### config.mk
export PLATFORM = asap7
export DESIGN_NAME = seq_serializer
export DESIGN_NICKNAME = d
export VERILOG_FILES = /design/src/rtl/seq_pkg.sv /design/src/rtl/seq_hold_reg.sv /design/src/rtl/seq_serializer.sv
export SDC_FILE = /design/constraint.sdc
export NUM_CORES = 1
export LEC_CHECK = 0
export ABC_AREA = 0
export BUFFER_PORTS_ARGS = -buffer_cell BUFx2_ASAP7_75t_R
export CAP_MARGIN = 20
export CORE_ASPECT_RATIO = 0.8
export CORE_MARGIN = 1.5
export CORE_UTILIZATION = 60
export CORNER = TC
export CTS_CLUSTER_SIZE = 40
export DETAILED_ROUTE_END_ITERATION = 8
export GPL_ROUTABILITY_DRIVEN = 0
export PLACE_DENSITY = 0.92
export SLEW_MARGIN = 10
export SYNTH_ARGS = -nofsm -noshare
export SYNTH_HDL_FRONTEND = slang
export SYNTH_HIERARCHICAL = 1
export SYNTH_MINIMUM_KEEP_SIZE = 0
export SYNTH_SLANG_ARGS = --single-unit
### constraint.sdc
# times in ps, capacitances in fF
create_clock -name clk -period 291 [get_ports clk]
set_input_delay 43.65 -clock clk [delete_from_list [all_inputs] [get_ports clk]]
set_output_delay 43.65 -clock clk [all_outputs]
set_load 2 [all_outputs]
### src/rtl/seq_pkg.sv
// Shared types and constants for the sequence detector front end and its benches.
// Holds the default word width, the word type and the serializer's debug state encoding.
package seq_pkg;

    localparam int SEQ_WORD_W = 32;
    // Bit-counter width for a default-width word (counts 0..SEQ_WORD_W).
    localparam int SEQ_CNT_W  = $clog2(SEQ_WORD_W + 1);

    typedef logic [SEQ_WORD_W-1:0] seq_word_t;

    // {shifter busy, hold full}
    typedef enum logic [1:0] {
        SEQ_IDLE      = 2'b00,
        SEQ_PENDING   = 2'b01,
        SEQ_SHIFT     = 2'b10,
        SEQ_SHIFT_BUF = 2'b11
    } seq_state_t;

endpackage

### src/rtl/seq_hold_reg.sv
// One-entry valid/ready holding buffer in front of the serializer's shifter.
// Handshake: a word moves on an edge where in_valid && in_ready; in_ready never depends on in_valid.
module seq_hold_reg
    import seq_pkg::*;
#(
    parameter int WIDTH = SEQ_WORD_W
) (
    input  logic             clk,
    input  logic             reset,
    input  logic [WIDTH-1:0] in_data,
    input  logic             in_valid,
    input  logic             flush,
    input  logic             pop,
    output logic             in_ready,
    output logic [WIDTH-1:0] hold,
    output logic             hold_full
);

    assign in_ready = !hold_full && !flush;

    // Accept and pop are mutually exclusive: accept needs an empty buffer, pop a full one.
    always_ff @(posedge clk or negedge reset) begin
        if (!reset) begin
            hold      <= '0;
            hold_full <= 1'b0;
        end else if (flush) begin
            hold      <= '0;
            hold_full <= 1'b0;
        end else if (in_valid && in_ready) begin
            hold      <= in_data;
            hold_full <= 1'b1;
        end else if (pop) begin
            hold_full <= 1'b0;
        end
    end

endmodule

### src/rtl/seq_serializer.sv
// Parallel-to-serial front end: buffers one word and streams it one bit per clock on seq.
// Define SEQ_SER_LSB_FIRST_EN to emit bit 0 first; default build emits the MSB first.
module seq_serializer
    import seq_pkg::*;
#(
    parameter int WIDTH = SEQ_WORD_W
) (
    input  logic             clk,
    input  logic             reset,
    input  logic [WIDTH-1:0] in_data,
    input  logic             in_valid,
    output logic             in_ready,
    input  logic             flush,
    output logic             seq,
    output logic             seq_valid,
    output logic             word_done,
    output seq_state_t       dbg_state
);

    localparam int CNT_W = $clog2(WIDTH + 1);
    localparam logic [CNT_W-1:0] CNT_FULL = CNT_W'(WIDTH);
    localparam logic [CNT_W-1:0] CNT_ONE  = CNT_W'(1);

    logic [WIDTH-1:0] sh;
    logic [WIDTH-1:0] hold;
    logic [CNT_W-1:0] cnt;
    logic             hold_full;
    logic             load;
    logic             pop;

    // Reloading during the last bit (cnt == 1) is what makes back-to-back words gapless.
    assign load = hold_full && (cnt <= CNT_ONE);
    assign pop  = load && !flush;

    seq_hold_reg #(.WIDTH(WIDTH)) u_hold (
        .clk       (clk),
        .reset     (reset),
        .in_data   (in_data),
        .in_valid  (in_valid),
        .flush     (flush),
        .pop       (pop),
        .in_ready  (in_ready),
        .hold      (hold),
        .hold_full (hold_full)
    );

    always_ff @(posedge clk or negedge reset) begin
        if (!reset) begin
            sh  <= '0;
            cnt <= '0;
        end else if (flush) begin
            sh  <= '0;
            cnt <= '0;
        end else if (load) begin
            sh  <= hold;
            cnt <= CNT_FULL;
        end else if (cnt > CNT_ONE) begin
`ifdef SEQ_SER_LSB_FIRST_EN
            sh  <= sh >> 1;
`else
            sh  <= sh << 1;
`endif
            cnt <= cnt - CNT_ONE;
        end else if (cnt == CNT_ONE) begin
            cnt <= '0;
        end
    end

    always_comb begin
        seq_valid = (cnt != '0);
        word_done = (cnt == CNT_ONE);
`ifdef SEQ_SER_LSB_FIRST_EN
        seq       = seq_valid && sh[0];
`else
        seq       = seq_valid && sh[WIDTH-1];
`endif
    end

    always_comb begin
        dbg_state = SEQ_IDLE;
        case ({seq_valid, hold_full})
            2'b00:   dbg_state = SEQ_IDLE;
            2'b01:   dbg_state = SEQ_PENDING;
            2'b10:   dbg_state = SEQ_SHIFT;
            default: dbg_state = SEQ_SHIFT_BUF;
        endcase
    end

endmodule
==> summary by stage <==
Floorplanning
Pin placement for this block handled 42 I/O pins. The initial cell density of the core is 62.81%. The initialized floorplan defines 31 standard-cell rows.

The floorplan step set the die width to 13.93 um. The area of the core is 91.30 um^2. The die outline area is 163.6 um^2. The die boundary height is 11.74 um.

Power and ir drop
The total power divided by cell area is 14430 nW/um^2. The worst-case vdd ir drop is 7.139 mV. The final total power is 940.9 uW. In this run the static leakage power is 0.03875 uW.

Route
The total detailed-routing wirelength is 1.052 mm. The total iterations of the first detailed-routing run is 3. The DRC violation count after routing is 0.

Dividing the detail-routed wire length by the instance count gives 1.955 um. The detail route stage leaves a number of antenna-violating nets equal to 0. Using the TritonRoute via totals, the vias-per-cell ratio works out to 7.217. The via count is 3883.

The number of violations reported at the end of detailed-routing iteration 0 is 133.

Clock network
The CTS tree is done. The H-tree was split into 3 levels. Buffers inserted during clock tree synthesis total 9. Counting every sink on the clock net gives 71. The longest clock path from root to sink contains 2 buffers. The clock-pin slew on the worst setup and hold paths is 25 ps. The insertion delay of the later-clocked pin in the worst-skew pair is 64 ps.

The clock root buffer is BUFx4_ASAP7_75t_R.

STA
After layout, the worst path uses 96.48% of the clock period. The final-layout setup total negative slack is 0 ps. At the pin with the least slew margin, the transition time is 166.6 ps. The maximum clock frequency is 3.562 GHz.

The final count of pins violating max slew is 0. Setup violations remaining at the end of the flow were counted as 0. Setup repair after global routing could not meet its margin everywhere. The worst-case headroom to the max-slew limit is 47.95%. For the finished layout, the period the worst path requires is 280.8 ps.

Clock skew on the completed layout was measured at 4.450 ps. The number of hold violations in the final report is 0.

Yosys
Summed over all instances, the cell type with the most area after synthesis is DFFASRHQNx1_ASAP7_75t_R. The area of the mapped netlist is 57.34 um^2. The cell count after synthesis is 365. The yosys synthesis warning count is 33.

The count of different cell masters after synthesis is 22. By area the synthesized netlist is led by DFFASRHQNx1_ASAP7_75t_R 47%, AOI211x1_ASAP7_75t_R 10%, AOI21x1_ASAP7_75t_R 6.5%, OA211x2_ASAP7_75t_R 6.3%, OA21x2_ASAP7_75t_R 6.1%. Synthesis inferred 71 register bits. In this run the mean area of a mapped cell was 0.1571 um^2. The fraction of synthesized cell area taken by the top area cell type is 46.94%. Summing the sequential cell areas from Yosys gives 46.94% of the chip area.

Min path
The worst hold path belongs to the class input pin to flop. The startpoint identified for the worst hold timing path is flush.

Setup path
The highest net fanout along the worst path is 4. The kind of start point of the critical path is a flop. The slowest cell on the critical path is DFFASRHQNx1_ASAP7_75t_R.

The number of buffers and inverters on the critical path is 1. The startpoint-to-endpoint class of the critical path is flop to primary output. STA classifies the critical path endpoint as a primary output. At the worst endpoint, the required time is 247 ps.

The internal reg-to-reg setup slack is 20 ps. Traced cell by cell, the critical path runs through AND4x2 > AND3x4 > NOR2x1 > BUFx2. The critical path data arrival time is 237 ps. The startpoint identified for the worst register-to-register timing path is cnt[2]. The launch point of the worst path is cnt[0]. The critical path's largest stage delay is 64 ps. The kind of cell adding the most delay to the critical path is simple AND/OR/NAND/NOR gates.

Cells and area
Once layout is complete, the utilization of the core stands at 71.40%. Summing all multi-input logic gate instances after layout gives 24.89 um^2. The number of filler cells placed in the layout is 391. 0 antenna diodes ended up in the layout. The layout-stage area growth over the synthesis result is 13.68%.

The final layout net count is 507. Of the cells placed in the final design, the portion with a size suffix greater than 1 is 33.19%. The register cell area after layout is 26.91 um^2.

Run status
The flow ran to the end, and the final reports show no timing, DRC or antenna violations.

Placed design
The post-DP HPWL is 668.1 um. During placement, the flow inserted port buffers numbering 41.

GRT
The total overflow left after global routing is 0. The first global-routing pass estimated 1.692 mm of wire. Entering global routing, the biggest net connects 72 pins.

The via count of the first global-routing pass was 3429. The total routing resource utilization after global routing is 7.833%.

Run
Across the run, the number of max-cap violations was 0.
[what timing repair did]
action / CTS / global route
endpoints found under the hold margin: 0 / 9
setup buffers: 4 / 5
setup endpoints to repair: 4 / 5
cloned: 1 / 1
hold buffers: 0 / 1
pin swaps: 0 / 2
gates resized for setup: 1 / 3
[flip-flops by register name, summed over array words and instances, names as in the netlist]
register          flops
sh                   32
u_hold/hold_full      1
cnt                   6
u_hold/hold          32
[cells in the final DEF (no fill, tap or decap)]
master and instances:
AOI21x1_ASAP7_75t_R 32, AO21x2_ASAP7_75t_R 1, BUFx3_ASAP7_75t_R 16, INVx6_ASAP7_75t_R 2
BUFx6f_ASAP7_75t_R 3, NAND2x1_ASAP7_75t_R 32, OR2x2_ASAP7_75t_R 1, AOI211x1_ASAP7_75t_R 33
AO21x1_ASAP7_75t_R 1, BUFx12_ASAP7_75t_R 1, AND3x4_ASAP7_75t_R 1, BUFx4_ASAP7_75t_R 11
AND4x1_ASAP7_75t_R 2, AND2x4_ASAP7_75t_R 1, OA211x2_ASAP7_75t_R 31, BUFx2_ASAP7_75t_R 43
OA21x2_ASAP7_75t_R 34, XNOR2x2_ASAP7_75t_R 2, INVx2_ASAP7_75t_R 1, AND5x2_ASAP7_75t_R 1
INVx3_ASAP7_75t_R 3, AND2x2_ASAP7_75t_R 4, AND3x1_ASAP7_75t_R 35, INVx5_ASAP7_75t_R 1
AND4x2_ASAP7_75t_R 1, NOR2x1_ASAP7_75t_R 6, INVx1_ASAP7_75t_R 35, DFFASRHQNx1_ASAP7_75t_R 71
TIEHIx1_ASAP7_75t_R 71
[cell usage after synthesis]
master and number:
NAND2x1_ASAP7_75t_R 32, TIEHIx1_ASAP7_75t_R 2, BUFx3_ASAP7_75t_R 11, AO21x2_ASAP7_75t_R 1, AND5x2_ASAP7_75t_R 1, AOI211x1_ASAP7_75t_R 33
BUFx2_ASAP7_75t_R 15, INVx1_ASAP7_75t_R 36, NOR2x1_ASAP7_75t_R 6, AND3x1_ASAP7_75t_R 36, AOI21x1_ASAP7_75t_R 32, AND4x1_ASAP7_75t_R 3
AND2x2_ASAP7_75t_R 5, BUFx4f_ASAP7_75t_R 3, BUFx6f_ASAP7_75t_R 6, XNOR2x2_ASAP7_75t_R 2, OR2x2_ASAP7_75t_R 1, AO21x1_ASAP7_75t_R 1
OA21x2_ASAP7_75t_R 34, DFFASRHQNx1_ASAP7_75t_R 71, BUFx12f_ASAP7_75t_R 3, OA211x2_ASAP7_75t_R 31
[routing by layer]
| layer | up-vias | track usage [%] | routed length [um] |
|---|---|---|---|
| M7 | - | 0 | 0 |
| M6 | 0 | 0 | 0 |
| M5 | 0 | 2.170 | 34 |
| M4 | 32 | 2.852 | 153 |
| M3 | 338 | 14.67 | 517 |
| M2 | 2109 | 18.77 | 347 |
| M1 | 1404 | - | - |
[worst reg2reg max path, stage delays in order (launching register included)]
cell and delay [ps]:
DFFASRHQNx1_ASAP7_75t_R 65, BUFx3_ASAP7_75t_R 26, BUFx3_ASAP7_75t_R 20, AND5x2_ASAP7_75t_R 54, OA211x2_ASAP7_75t_R 67, AOI211x1_ASAP7_75t_R 17
[layout make-up]
class | instances | area share, %
sequential | 71 | 41.29
multi-input combinational | 218 | 38.18
timing repair buffer | 64 | 8.186
tie | 71 | 4.764
tap | 62 | 2.773
inverter | 36 | 2.438
clock buffer | 10 | 1.521
clock inverter | 6 | 0.8499
[through the flow]
step                instances  instance area [um^2]  worst slack (ps)  hold slack [ps]
finish                    538                 65.19             10.24            3.765
global route              538                 65.19            0.7038            4.214
CTS                       531                 64.39             1.576            2.858
detailed placement        510                 62.36             40.86            62.14
global placement          510                 62.36             44.71            60.93
floorplan                 434                 60.36             15.45            22.49
[worst paths after layout]
kind                       cells past startpoint               to
max                                            4              seq
min                                            2           sh[31]
max reg2reg                                    5           sh[18]
min reg2reg                                    1            sh[4]
max in group asynchronous                      3           sh[24]
min in group asynchronous                      3  u_hold/hold[16]
[power breakdown]
group	internal [uW]	switching [uW]
Clock	70.3	113
Sequential	283	40.4
Combinational	212	222
Total	565	376
[cell families (layout without fill, tap and decap cells)]
group / count (synthesis) / in the layout / share of synthesized area (%)
XOR/XNOR: 2 / 2 / 0.5594
other: 2 / 71 / 0.1526
AO/OA/AOI/OAI: 132 / 132 / 29.27
AND/OR/NAND/NOR: 84 / 84 / 13.25
buffers and inverters: 74 / 116 / 9.840
flip-flops: 71 / 71 / 46.94
Note: power is estimated with default switching activity, not from simulation.
